[src/rtl/pre_arbiter_pkg.sv]
// Shared definitions for the descriptor distributor: FSM encoding, width
// helpers derived from the block parameters, and the drop-counter ceiling.
package pre_arbiter_pkg;

  typedef enum logic {
    lpIDLE     = 1'b0,
    lpDISPATCH = 1'b1
  } state_t;

  localparam logic [15:0] lpDROP_MAX = 16'hFFFF;

  // Width of a destination port index; never narrower than one bit.
  function automatic int port_idx_w(input int port_num);
    return (port_num > 1) ? $clog2(port_num) : 1;
  endfunction

  // Width of a packet RAM pointer.
  function automatic int ptr_w(input int depth_ram);
    return (depth_ram > 1) ? $clog2(depth_ram) : 1;
  endfunction

  // Width of a {length, pointer} descriptor.
  function automatic int desc_w(input int fifo_width, input int depth_ram);
    return fifo_width + ptr_w(depth_ram);
  endfunction

endpackage

[src/rtl/pre_arbiter_mask_dec.sv]
// Destination decoder: turns a port index / broadcast request into the set of
// descriptor FIFOs that must receive the descriptor. An empty set means the
// descriptor is dropped (self-addressed or out-of-range index).
module pre_arbiter_mask_dec
  import pre_arbiter_pkg::*;
#(
  parameter int pPORT_NUM = 4,
  parameter int pSELF_ID  = 0,
  parameter int pBCAST_EN = 1
) (
  input  logic [port_idx_w(pPORT_NUM)-1:0] i_port_num,
  input  logic                             i_bcast,
  output logic [pPORT_NUM-1:0]             o_mask,
  output logic                             o_drop
);

  localparam logic [pPORT_NUM-1:0] ONE_HOT0 = pPORT_NUM'(1);
  localparam logic [pPORT_NUM-1:0] SELF_BIT = ONE_HOT0 << pSELF_ID;

  logic bcast;
  logic idx_legal;

  assign bcast     = i_bcast & (pBCAST_EN != 0);
  assign idx_legal = (int'(i_port_num) < pPORT_NUM) && (int'(i_port_num) != pSELF_ID);

  // Build the target set: every other port on broadcast, else the single legal port.
  always_comb begin
    // NOTE: default every combinational output first so no path leaves it unassigned (no latch).
    o_mask = '0;
    if (bcast) begin
      o_mask = ~SELF_BIT;
    end else if (idx_legal) begin
      o_mask = ONE_HOT0 << i_port_num;
    end
    o_drop = (o_mask == '0);
  end

endmodule

[src/rtl/pre_arbiter_dist.sv]
// Per-input-port descriptor distributor. Accepts one {length, pointer}
// descriptor per handshake and pushes it into the descriptor FIFO of each
// target output port, retrying blocked targets every cycle until all have
// taken it. Only one descriptor is in flight, which keeps per-port order.
module pre_arbiter_dist
  import pre_arbiter_pkg::*;
#(
  parameter int pPORT_NUM   = 4,
  parameter int pFIFO_WIDTH = 16,
  parameter int pDEPTH_RAM  = 1024,
  parameter int pSELF_ID    = 0,
  parameter int pBCAST_EN   = 1
) (
  input  logic                                    iclk,
  input  logic                                    i_rst_n,
  input  logic                                    i_valid,
  output logic                                    o_ready,
  input  logic [port_idx_w(pPORT_NUM)-1:0]        i_port_num,
  input  logic                                    i_bcast,
  input  logic [pFIFO_WIDTH-1:0]                  i_length,
  input  logic [ptr_w(pDEPTH_RAM)-1:0]            i_pointer,
  output logic [pPORT_NUM-1:0]                    o_push,
  output logic [desc_w(pFIFO_WIDTH,pDEPTH_RAM)-1:0] o_desc,
  input  logic [pPORT_NUM-1:0]                    i_full,
  output logic [pPORT_NUM-1:0]                    o_request,
  output logic [15:0]                             o_drop_cnt
);

  localparam int DW = desc_w(pFIFO_WIDTH, pDEPTH_RAM);

  state_t                 state_q, state_d;
  logic [pPORT_NUM-1:0]   pending_q, pending_d;
  logic [DW-1:0]          desc_q, desc_d;
  logic [15:0]            drop_q, drop_d;

  logic [pPORT_NUM-1:0]   mask;
  logic                   drop;
  logic [pPORT_NUM-1:0]   remaining;
  logic                   accept;

  pre_arbiter_mask_dec #(
    .pPORT_NUM (pPORT_NUM),
    .pSELF_ID  (pSELF_ID),
    .pBCAST_EN (pBCAST_EN)
  ) u_mask_dec (
    .i_port_num (i_port_num),
    .i_bcast    (i_bcast),
    .o_mask     (mask),
    .o_drop     (drop)
  );

  // State register: FSM state, pending targets, held descriptor, drop count.
  always_ff @(posedge iclk) begin
    // NOTE: the held descriptor is a plain register, so it is cleared on reset like the rest.
    if (!i_rst_n) begin
      state_q   <= lpIDLE;
      pending_q <= '0;
      desc_q    <= '0;
      drop_q    <= '0;
    end else begin
      // NOTE: non-blocking so every register samples the pre-edge values.
      state_q   <= state_d;
      pending_q <= pending_d;
      desc_q    <= desc_d;
      drop_q    <= drop_d;
    end
  end

  // Handshake, push strobes and next-state: blocked targets stay pending.
  always_comb begin
    remaining = pending_q & i_full;
    o_ready   = (state_q == lpIDLE) || (remaining == '0);
    accept    = i_valid & o_ready;
    o_push    = (state_q == lpDISPATCH) ? (pending_q & ~i_full) : '0;

    state_d   = state_q;
    pending_d = remaining;
    desc_d    = desc_q;
    drop_d    = drop_q;

    if ((state_q == lpDISPATCH) && (remaining == '0)) begin
      state_d = lpIDLE;
    end

    if (accept) begin
      if (drop) begin
        if (drop_q != lpDROP_MAX) begin
          drop_d = drop_q + 16'd1;
        end
        pending_d = '0;
      end else begin
        pending_d = mask;
        desc_d    = {i_length, i_pointer};
        state_d   = lpDISPATCH;
      end
    end
  end

  assign o_desc     = desc_q;
  assign o_request  = pending_q;
  assign o_drop_cnt = drop_q;

endmodule

[config.mk]
export PLATFORM = asap7
export DESIGN_NAME = pre_arbiter_dist
export DESIGN_NICKNAME = d
export VERILOG_FILES = /design/src/rtl/pre_arbiter_pkg.sv /design/src/rtl/pre_arbiter_mask_dec.sv /design/src/rtl/pre_arbiter_dist.sv
export SDC_FILE = /design/constraint.sdc
export NUM_CORES = 1
export LEC_CHECK = 0
export ABC_AREA = 1
export BUFFER_PORTS_ARGS = -buffer_cell BUFx4_ASAP7_75t_R
export CORE_MARGIN = 0.75
export CORE_UTILIZATION = 48
export CORNER = BC
export CTS_CLUSTER_DIAMETER = 40
export CTS_CLUSTER_SIZE = 16
export DETAILED_ROUTE_END_ITERATION = 8
export GPL_TIMING_DRIVEN = 0
export PLACE_DENSITY = 0.78
export SETUP_SLACK_MARGIN = 10.0
export SLEW_MARGIN = 20
export SYNTH_ARGS = -nofsm -noshare
export SYNTH_HDL_FRONTEND = slang
export SYNTH_SLANG_ARGS = --single-unit
[constraint.sdc]
# times in ps, capacitances in fF
create_clock -name iclk -period 202 [get_ports iclk]
set_input_delay 20.2 -clock iclk [delete_from_list [all_inputs] [get_ports iclk]]
set_output_delay 20.2 -clock iclk [all_outputs]
set_load 0.5 [all_outputs]
* Word level (Yosys, flattened, before mapping)
Index checks and enable logic that the tools add are counted.
** Word-level totals
- Bits in registers :: 47
- Input bits :: 36
- Output and inout port bits :: 51
- Word-level logic and storage cells :: 28
** Operators by class
- Add/sub/neg operators :: 1
- Equality and inequality tests :: 1
- Shifts and indexed selects :: 1
- Multiplexer cells :: 8
- Bitwise operators :: 6
- Reductions and logical operators :: 7
** Operators with widths (count)
- 4-bit 2-to-1 mux :: 5
- 16-bit by 1-bit adder with 16-bit output (second input constant) :: 1
- 16-bit != test (second input constant) :: 1
- 4-bit AND :: 2
- 4-bit logical NOT :: 2
- 4-bit inverter :: 1
- 1-bit by 2-bit left shift with 4-bit output (first input constant) :: 1
- 1-bit 2-to-1 mux :: 3
- 3-bit AND reduction :: 1
- 1-bit inverter :: 2
- 2-bit AND reduction :: 1
- 2-bit nonzero test :: 1
- 1-bit AND :: 1
- 1-bit logical AND :: 1
- 1-bit logical OR :: 1

* Depth between registers and ports, before layout
Gate-level depths: netlist of the first run.
- Word-level depth :: 6
- Gate-level depth with buffers :: 10
- Gate-level depth less buffers :: 8

* Hierarchy
A second synthesis of the first run with hierarchy kept.
** Unflattened totals
- Cells, all modules :: 296
- Area, all modules :: 38.608 sq um
** By module, submodules not included
- pre_arbiter_dist :: instances 1, cells each 286, area each 37.733 sq um, seq. area each 13.705 sq um
- pre_arbiter_mask_dec :: instances 1, cells each 10, area each 0.875 sq um, seq. area each 0.000 sq um

* Least setup slack after synthesis of the first run
No wires, ideal clock.
- Path type :: flip-flop to flip-flop
- Start :: register drop_q[0], in the netlist o_drop_cnt[0]
- End :: register drop_q[14], in the netlist o_drop_cnt[14]
- Data arrival time :: 198.5 ps
- Required time :: 188.6 ps
- Slack :: -9.8 ps
- Stages on the path, launching flop included :: 10
- Path buffers :: 1
- Cells stage by stage :: DFFHQNx1 -> NOR2x2 -> NAND2x2 -> NOR2x2 -> NAND3x1 -> NOR2x2 -> NOR2x2 -> BUFx12f -> OAI21x1 -> AOI21x1
** Between the ends
- Word-level cells in the longest chain between the ends :: 2
- Elaborated cells on any way between the ends :: 3
- Those cells by class :: add/sub (1); eq/ne (1); reduce/logical (1)
** Ends and longest elaborated chain
- start, declared :: RTL line pre_arbiter_dist.sv:34 : logic [15:0] drop_q, drop_d;
- start signal, assigned :: RTL line pre_arbiter_dist.sv:65 : drop_q <= drop_d;
- branches (longest 2 deep; another with 16-bit by 1-bit adder with 16-bit output)
Several ways; the timed one is not identified.
A chain may end at the register's enable or synchronous reset.

* Worst setup path after layout of the first run
- Start :: register drop_q[3], in the netlist o_drop_cnt[3]
- End :: register drop_q[12], in the netlist o_drop_cnt[12]
Same word-level chain as after synthesis.

==> results.yml, run 1 <==
synth:
  ys_seq_area_frac: 0.356
  synthTopCellsByCount: "INVx1 (52), DFFHQNx1 (47), AOI21x1 (44)"
  syn_avg_cell_area_sq_um: 0.134
  synth_compound_area_frac: 0.285
  synth_comb_area_leader: "compound AO/OA/AOI/OAI gates"
  syn-num-nets: 323
  synthArstFlopShare: 0
  syn_area_sq_um: 38.4
  synth_fa_ha_area_frac: 0
  yosysMostFrequentCell: "INVx1"
  synthSimpleGateAreaFrac: 0.179
  synth_area_leaders: "DFFHQNx1 (36%), AOI21x1 (13%), OAI21x1 (13%), INVx1 (5.9%), NAND2x2 (5.3%)"
  yosys_warnings: 1
  synth_cell_types: 27
  synthXorXnorAreaFrac: 0.0501
  synth_top_area_cell: "DFFHQNx1"
  synthFlopType: "DFFHQNx1"
  yosys.area.top_type_share: 0.356
  ys_ff_latch: 47
  synthCells: 287
floorplanning:
  die_area_sq_um: 109
  core_area_sq_um: 77.0
  initial_core_util: 0.499
  ios: 87
  row_count: 32
  die_h_um: 10.4
  die_w_um: 10.4
drt:
  wirelength_um: 725
  dr_wl_m3_um: 365
  top_layer: "M5"
  routedWlPerCell_um: 1.46
  drt-m2-wl_um: 262
  vias: 2832
  wl_m4_um: 64
  detail-route-antenna-nets: 0
  drtIter0Drc: 36
  drc: 0
  vias_per_cell: 5.72
  firstDrtPassIters: 3
layout:
  area_delta_synth_final_pct: 41.9
  final_cell_area_sq_um: 54.6
  nets: 466
  diodes: 0
  drive_above_1_share: 0.485
  n_fill_cell: 394
cts:
  cts_sinks: 47
  clk_latency_ps: 42
  cts_root_buf: "BUFx2"
  numCtsBuffers: 5
  htreeDepth: 2
  cts_tree: "done"
  path_clk_slew_ps: 34
  cts_buffer_depth: 2
sta:
  post-route-period-util: 0.938
  fin_skew_ps: 3.67
  tightest_slew_ps: 66.7
  fin_tns_setup_ps: 0
  hold_viol: 0
  hold_slack_ps: 4.63
  setup-violations-final: 0
  worst_slack_ps: 12.5
  slew_violations: 0
  clock.fmax_mhz: 5280
  period_needed_ps: 189
  rsz0062_at_grt: "true"
  max-slew-margin-rel: 0.791
worst_hold_path:
  hold_class: "in2reg"
flow_run:
  max-cap-violations: 0
placement:
  pre_cts_ws_ps: -12.9
  portBuffers: 85
  placed_area_sq_um: 49.2
  routabilityCongestion: 0.552
  place_hpwl_um: 562
critical_path:
  critPathMaxFanout: 5
  criticalPathCategory: "reg2reg"
  required_ps: 232
  critPathLaunchType: "register"
  setup.worst_path.end_class: "register"
  worstPathArrival_ps: 219
power:
  power.density_nw_per_um2: 14800
  power_frac_comb: 0.227
  swShare: 0.271
  pwr-share-seq: 0.481
  clkPwrFrac: 0.292
  irDropWorstVdd_uv: 5070
  switchingPower_mw: 0.218
  p_leak_nw: 35.3
  internal_power_mw: 0.588
global_route:
  grt-ovfl-total: 0
  grt_pass1_wl_um: 1250
  grt_max_degree: 16
  grt_use_total: 0.0860
  grt_pass1_vias: 3046
status:
  status: "finished clean"
[layout make-up]
| type | instances | area [sq um] | area share |
|---|---|---|---|
| buffer | 15 | 2.38 | 0.0436 |
| inverter | 57 | 2.65 | 0.0486 |
| clock buffer | 7 | 0.875 | 0.0160 |
| multi-input combinational | 168 | 20.0 | 0.367 |
| timing repair buffer | 136 | 12.9 | 0.237 |
| tap | 64 | 1.87 | 0.0342 |
| sequential | 47 | 13.7 | 0.251 |
| clock inverter | 1 | 0.117 | 0.00214 |
[sequential cells by signal (all words and copies together), names as in the netlist]
register,cells
state_q,1
o_request,4
o_drop_cnt,16
o_desc,26
[routing by layer]
| layer | global-route usage | vias up |
|---|---|---|
| M1 | - | 1183 |
| M5 | 0.0283 | 0 |
| M7 | 0 | - |
| M6 | 0 | 0 |
| M2 | 0.168 | 1477 |
| M3 | 0.180 | 122 |
| M4 | 0.0415 | 50 |
[kinds of logic after synthesis]
| group | Yosys count |
|---|---|
| AOI/OAI and AO/OA | 95 |
| xor gates and xnor gates | 12 |
| buffers and inverters | 72 |
| DFF | 47 |
| and+or+nand+nor | 61 |
[metrics by stage]
stage | instances | power [mW] | util
floorplan | 287 | 0.494 | -
global placement | 436 | 0.564 | 0.639
detailed placement | 436 | 0.565 | 0.639
CTS | 485 | 0.809 | 0.693
global route | 495 | 0.829 | 0.709
finish | 495 | 0.806 | 0.709
[power by group through the flow]
stage	Sequential, mW	Clock (mW)	Combinational (mW)
floorplan	0.400	0	0.0944
global placement	0.401	0	0.163
detailed placement	0.401	0	0.165
CTS	0.388	0.240	0.182
global route	0.389	0.248	0.192
finish	0.388	0.235	0.183
[worst max-delay path, cell delays in order, from the launching register on]
cell	delay, ps
DFFHQNx1	43
BUFx6f	15
NOR2x2	9
NAND2x2	11
NOR2x2	13
NAND3x2	17
NOR2x2	15
NOR2x2	17
BUFx6f	18
NAND2x1	8
AOI21x1	9
[what timing repair did]
action | 4_1_cts | 5_1_grt
setup endpoints to repair | 43 | 24
hold endpoints to repair | 27 | 0
hold buffers | 27 | 0
gates cloned | 2 | 1
pin swaps | 5 | 12
setup buffers | 12 | 10
gates resized for setup | 0 | 9
[path summary, 6_finish.rpt]
check                                   from                          end  slack [ps]  depth (start not counted)
setup / recovery  o_drop_cnt[3]$_SDFFE_PN0P_  o_drop_cnt[12]$_SDFFE_PN0P_          13                         10
hold / removal                  i_pointer[3]       o_desc[3]$_SDFFE_PN0P_           5                          4
hold reg to reg      o_desc[14]$_SDFFE_PN0P_      o_desc[14]$_SDFFE_PN0P_          37                          1
setup reg to reg  o_drop_cnt[3]$_SDFFE_PN0P_  o_drop_cnt[12]$_SDFFE_PN0P_          13                         10
[placed cells by master, fill, tap and decap left out]
cell / Yosys / layout
INVx1: 52 / 52
OAI21x1: 43 / 43
AND3x1: 6 / 6
BUFx4: 0 / 86
DFFHQNx2: 0 / 1
OA21x2: 3 / 3
BUFx12f: 5 / 5
AND4x1: 2 / 2
NOR2x1: 11 / 11
BUFx6f: 2 / 7
OR2x2: 1 / 1
NOR2x2: 5 / 5
BUFx24: 0 / 1
INVx4: 2 / 2
XOR2x2: 12 / 12
INVx3: 2 / 2
NAND2x1: 15 / 13
DFFHQNx1: 47 / 46
AOI21x1: 44 / 44
NAND3x2: 1 / 2
BUFx2: 3 / 36
INVx6: 0 / 1
NAND3x1: 2 / 1
AO21x1: 3 / 3
BUFx3: 3 / 23
OA211x2: 2 / 2
INVx2: 1 / 1
NAND2x2: 14 / 16
NOR3x1: 1 / 1
AND2x2: 3 / 3
No activity file was read; power rests on OpenSTA's default activity.
==> run 2, diff against run 1 <==
MAX_ROUTING_LAYER = M5   (was not set)
SYNTH_HIERARCHICAL = 1   (was not set)
SYNTH_MINIMUM_KEEP_SIZE = 0   (was not set)
TNS_END_PERCENT = 10   (was not set)
==> results.yml, run 2 <==
synth:
  synthCells: 296
  syn-num-nets: 332
  synth_cell_types: 25
  synth_comb_area_leader: "compound AO/OA/AOI/OAI gates"
  yosys.area.top_type_share: 0.355
  yosys_warnings: 33
  ys_ff_latch: 47
  synth_top_area_cell: "DFFHQNx1"
  synthTopCellsByCount: "INVx1 (53), DFFHQNx1 (47), AOI21x1 (43)"
  synthSimpleGateAreaFrac: 0.239
  yosysMostFrequentCell: "INVx1"
  synthFlopType: "DFFHQNx1"
  synth_fa_ha_area_frac: 0
  synth_compound_area_frac: 0.248
  ys_seq_area_frac: 0.355
  syn_area_sq_um: 38.6
  synth_area_leaders: "DFFHQNx1 (35%), AOI21x1 (13%), OAI21x1 (10%), NAND2x2 (7.2%), INVx1 (6.0%)"
  synthXorXnorAreaFrac: 0.0332
  syn_avg_cell_area_sq_um: 0.130
  synthArstFlopShare: 0
floorplanning:
  row_count: 32
  initial_core_util: 0.502
  die_w_um: 10.5
  core_area_sq_um: 77.0
  ios: 87
  die_area_sq_um: 110
  die_h_um: 10.5
layout:
  largest_register_ffs: 26
  mostFrequentLayoutCell: "BUFx4"
  area_delta_synth_final_pct: 40.7
  n_fill_cell: 391
  final_cells: 502
  drive_above_1_share: 0.489
  final_cell_area_sq_um: 54.3
  diodes: 0
  nets: 473
  final_cell_mix: "BUFx4 (85), INVx1 (53), DFFHQNx1 (46), AOI21x1 (43), BUFx2 (36)"
drt:
  routedWlPerCell_um: 1.45
  vias_per_cell: 5.77
  wirelength_um: 729
  detail-route-antenna-nets: 0
  drc: 0
  firstDrtPassIters: 2
  drtIter0Drc: 26
  vias: 2896
placement:
  place_hpwl_um: 541
  routabilityCongestion: 0.556
  place_inst: 445
  portBuffers: 85
  placed_area_sq_um: 49.2
power:
  p_leak_nw: 34.8
  p_total_mw: 0.746
  irDropWorstVdd_uv: 3670
  power.density_nw_per_um2: 13700
critical_path:
  worstPathArrival_ps: 234
  critPathMaxFanout: 5
  criticalPathCategory: "reg2reg"
  critPathLaunchType: "register"
  required_ps: 243
  setup.worst_path.end_class: "register"
sta:
  period_needed_ps: 193
  rsz0062_at_grt: "true"
  hold_viol: 0
  post-route-period-util: 0.955
  setup-violations-final: 0
  max-slew-margin-rel: 0.845
  clock.fmax_mhz: 5190
  slew_violations: 0
  tightest_slew_ps: 49.6
  fin_tns_setup_ps: 0
  fin_skew_ps: 4.15
cts:
  cts_root_buf: "BUFx2"
  cts_sinks: 47
  htreeDepth: 2
  cts_tree: "done"
  cts_buffer_depth: 2
  clk_latency_ps: 43
  path_clk_slew_ps: 37
  numCtsBuffers: 5
global_route:
  grt_pass1_wl_um: 1210
  grt_use_total: 0.108
  grt_max_degree: 17
  grt_pass1_vias: 2868
  grt-ovfl-total: 0
worst_hold_path:
  hold_class: "in2reg"
flow_run:
  max-cap-violations: 0
status:
  status: "finished clean"
==> run 2: path summary, 6_finish.rpt <==
check | to | startpoint | slack, ps | cells after the start
max | o_drop_cnt[12]$_SDFFE_PN0P_ | o_drop_cnt[9]$_SDFFE_PN0P_ | 9 | 8
min | o_desc[15]$_SDFFE_PN0P_ | i_length[5] | 3 | 4
max reg2reg | o_drop_cnt[12]$_SDFFE_PN0P_ | o_drop_cnt[9]$_SDFFE_PN0P_ | 9 | 8
min reg2reg | o_desc[5]$_SDFFE_PN0P_ | o_desc[5]$_SDFFE_PN0P_ | 37 | 1
==> run 2: routing by layer <==
layer	vias up	routed length (um)	track usage
M1	1187	-	-
M2	1517	276	0.170
M3	141	357	0.173
M4	51	54	0.0294
M5	0	40	0.0326
M6	0	0	-
M7	-	0	-
==> run 2: logic make-up (layout without fill, tap and decap cells) <==
logic type                after synthesis  count (layout)
AOI/OAI and AO/OA                      84              84
xor gates and xnor gates                8               8
buffers and inverters                  76             218
DFF                                    47              47
other                                   1               1
and+or+nand+nor                        80              80
==> run 2: repair_timing <==
action | in CTS | in global routing
pin swaps | 6 | 13
setup buffers | 15 | 6
hold buffers | 27 | 0
gates cloned | 0 | 1
endpoints found under the hold margin | 29 | 0
gates resized for setup | 1 | 9
setup endpoints to repair | 35 | 39
==> run 2: cell type report <==
type	count	area, sq um	area share
repair buffers	134	12.7	0.233
flip-flops and latches	47	13.7	0.253
clock buffers	5	0.365	0.00671
inverters	63	3.06	0.0564
plain buffers	13	1.69	0.0311
well taps	64	1.87	0.0344
clock inverters	3	0.292	0.00537
multi-input cells	172	20.6	0.379
tie cells	1	0.0437	0.000805
==> run 2: metrics by stage <==
step / worst slack [ps] / hold slack (ps) / utilization
after floorplan: 0.769 / 22.6 / -
after global placement: -10.6 / 35.8 / 0.639
after detailed placement: -10.5 / 36.1 / 0.639
after CTS: 7.78 / 2.43 / 0.690
after global routing: 1.40 / 1.51 / 0.706
final: 9.19 / 2.96 / 0.706
==> run 2: power breakdown <==
group          switching, mW  internal [mW]
Sequential            0.0146          0.373
Combinational         0.0822         0.0976
Clock                  0.132         0.0471
Total                  0.228          0.517
==> run 2: critical path, stage by stage, from the launching register on <==
cell and delay (ps):
DFFHQNx1 52, NOR2x1 22, INVx1 18, NOR3x2 18, NAND3x1 26, NAND2x2 14
BUFx6f 20, NAND2x2 9, AOI21x1 8
==> run 3, diff against run 2 <==
CORE_UTILIZATION = 50   (was 48)
clock period = 250 ps   (was 202 ps; I/O delays follow)
==> results.yml, run 3 (synthesis gave the netlist of run 2 again) <==
status:
  status: "finished clean"
cts:
  cts_sinks: 47
  clk_latency_ps: 42
  cts_tree: "done"
  cts_setup_buffers: 0
  numCtsBuffers: 5
  cts_root_buf: "BUFx2"
  path_clk_slew_ps: 32
  htreeDepth: 2
  cts_buffer_depth: 2
global_route:
  grt_use_total: 0.109
  grt-ovfl-total: 0
  grt_pass1_vias: 2787
  grt_pass1_wl_um: 1190
  grt_max_degree: 15
critical_path:
  critical-path-top-delay-family: "simple AND/OR/NAND/NOR gates"
  cpMostUsedCell: "NOR2x2"
  path_buf_inv: 1
  setup.worst_path.end_class: "register"
  required_ps: 283
  worstPathCellList: "NOR2x2 -> NAND2x2 -> NOR2x2 -> NAND3x2 -> NOR2x2 -> NOR2x2 -> BUFx12f -> OAI21x1 -> AOI21x1"
  crit_slowest_cell: "DFFHQNx1"
  critPathMaxFanout: 10
  criticalPathCategory: "reg2reg"
  worstPathArrival_ps: 261
  cpPeakStageDelay_ps: 59
  critPathLaunchType: "register"
drt:
  wirelength_um: 694
  routedWlPerCell_um: 1.45
  drtIter0Drc: 58
  vias: 2621
  detail-route-antenna-nets: 0
  drc: 0
  vias_per_cell: 5.48
  firstDrtPassIters: 3
sta:
  period_needed_ps: 228
  tightest_slew_ps: 52.7
  rsz0062_at_grt: "false"
  fin_skew_ps: 3.96
  hold_viol: 0
  max-slew-margin-rel: 0.835
  post-route-period-util: 0.912
  slew_violations: 0
  setup-violations-final: 0
  clock.fmax_mhz: 4390
  fin_tns_setup_ps: 0
layout:
  mostFrequentLayoutCell: "BUFx4"
  largest_register_ffs: 26
  area_delta_synth_final_pct: 34.5
  drive_above_1_share: 0.440
  final_cells: 478
  final_cell_mix: "BUFx4 (85), INVx1 (53), DFFHQNx1 (47), AOI21x1 (43), BUFx2 (35)"
  diodes: 0
  nets: 450
floorplanning:
  ios: 87
  initial_core_util: 0.511
  die_w_um: 10.3
  core_area_sq_um: 75.6
  row_count: 32
  die_area_sq_um: 106
  die_h_um: 10.3
placement:
  portBuffers: 85
  place_hpwl_um: 563
  place_inst: 445
  routabilityCongestion: 0.597
worst_hold_path:
  hold_class: "in2reg"
power:
  irDropWorstVdd_uv: 4080
  power.density_nw_per_um2: 12100
  p_leak_nw: 31.4
flow_run:
  max-cap-violations: 0
==> run 3: changes by cell type in the layout (fill, tap and decap cells not counted), sizes merged <==
cell / delta
BUF: -22
INV: -2
==> run 3: per-layer routing <==
metal	track usage	up-vias	routed length, um
M1	-	1142	-
M2	0.178	1322	279
M3	0.178	108	341
M4	0.0262	49	41
M5	0.0258	0	32
M6	-	0	0
M7	-	-	0
==> run 3: worst paths after layout <==
kind / start / slack [ps] / cells past startpoint / endpoint
setup reg to reg: o_drop_cnt[0]$_SDFFE_PN0P_ / 22 / 9 / o_drop_cnt[13]$_SDFFE_PN0P_
setup / recovery: o_drop_cnt[0]$_SDFFE_PN0P_ / 22 / 9 / o_drop_cnt[13]$_SDFFE_PN0P_
hold reg to reg: o_desc[4]$_SDFFE_PN0P_ / 37 / 1 / o_desc[4]$_SDFFE_PN0P_
hold / removal: i_rst_n / 4 / 3 / o_drop_cnt[8]$_SDFFE_PN0P_
==> run 3: layout make-up <==
| cell class | count | area, sq um |
|---|---|---|
| timing repair buffer | 111 | 10.6 |
| inverter | 63 | 3.05 |
| tap | 64 | 1.87 |
| tie | 1 | 0.0437 |
| clock inverter | 1 | 0.0729 |
| clock buffer | 6 | 0.802 |
| buffer | 13 | 1.69 |
| sequential | 47 | 13.7 |
| fill | 399 | 23.7 |
| multi-input combinational | 172 | 20.1 |
==> run 3: report_power, final <==
group	internal (mW)	total (mW)	switching [mW]
clock	0.0831	0.178	0.0946
sequential	0.301	0.313	0.0123
combinational	0.0747	0.139	0.0642
total	0.459	0.630	0.171
==> run 3: through the flow <==
stage               setup slack (ps)  hold slack, ps  power (mW)  utilization  area [sq um]
global route                    15.2            2.56       0.648        0.687          51.9
CTS                             24.3            2.06       0.635        0.687          51.9
floorplan                       39.9            27.4       0.396            -          38.6
detailed placement              27.3            36.2       0.455        0.650          49.1
global placement                30.0            35.8       0.454        0.650          49.1
finish                          22.1            3.57       0.630        0.687          51.9
==> run 3: worst min-delay path, delay by kind of cell <==
kind | cells | cell delay (ps)
buffers and inverters | 1 | 18
AOI/OAI and AO/OA | 1 | 7
and+or+nand+nor | 1 | 6
==> run 3: timing repair <==
action                    CTS  global route
resized for setup           0             0
hold buffers               26             0
hold endpoints to repair   26             0
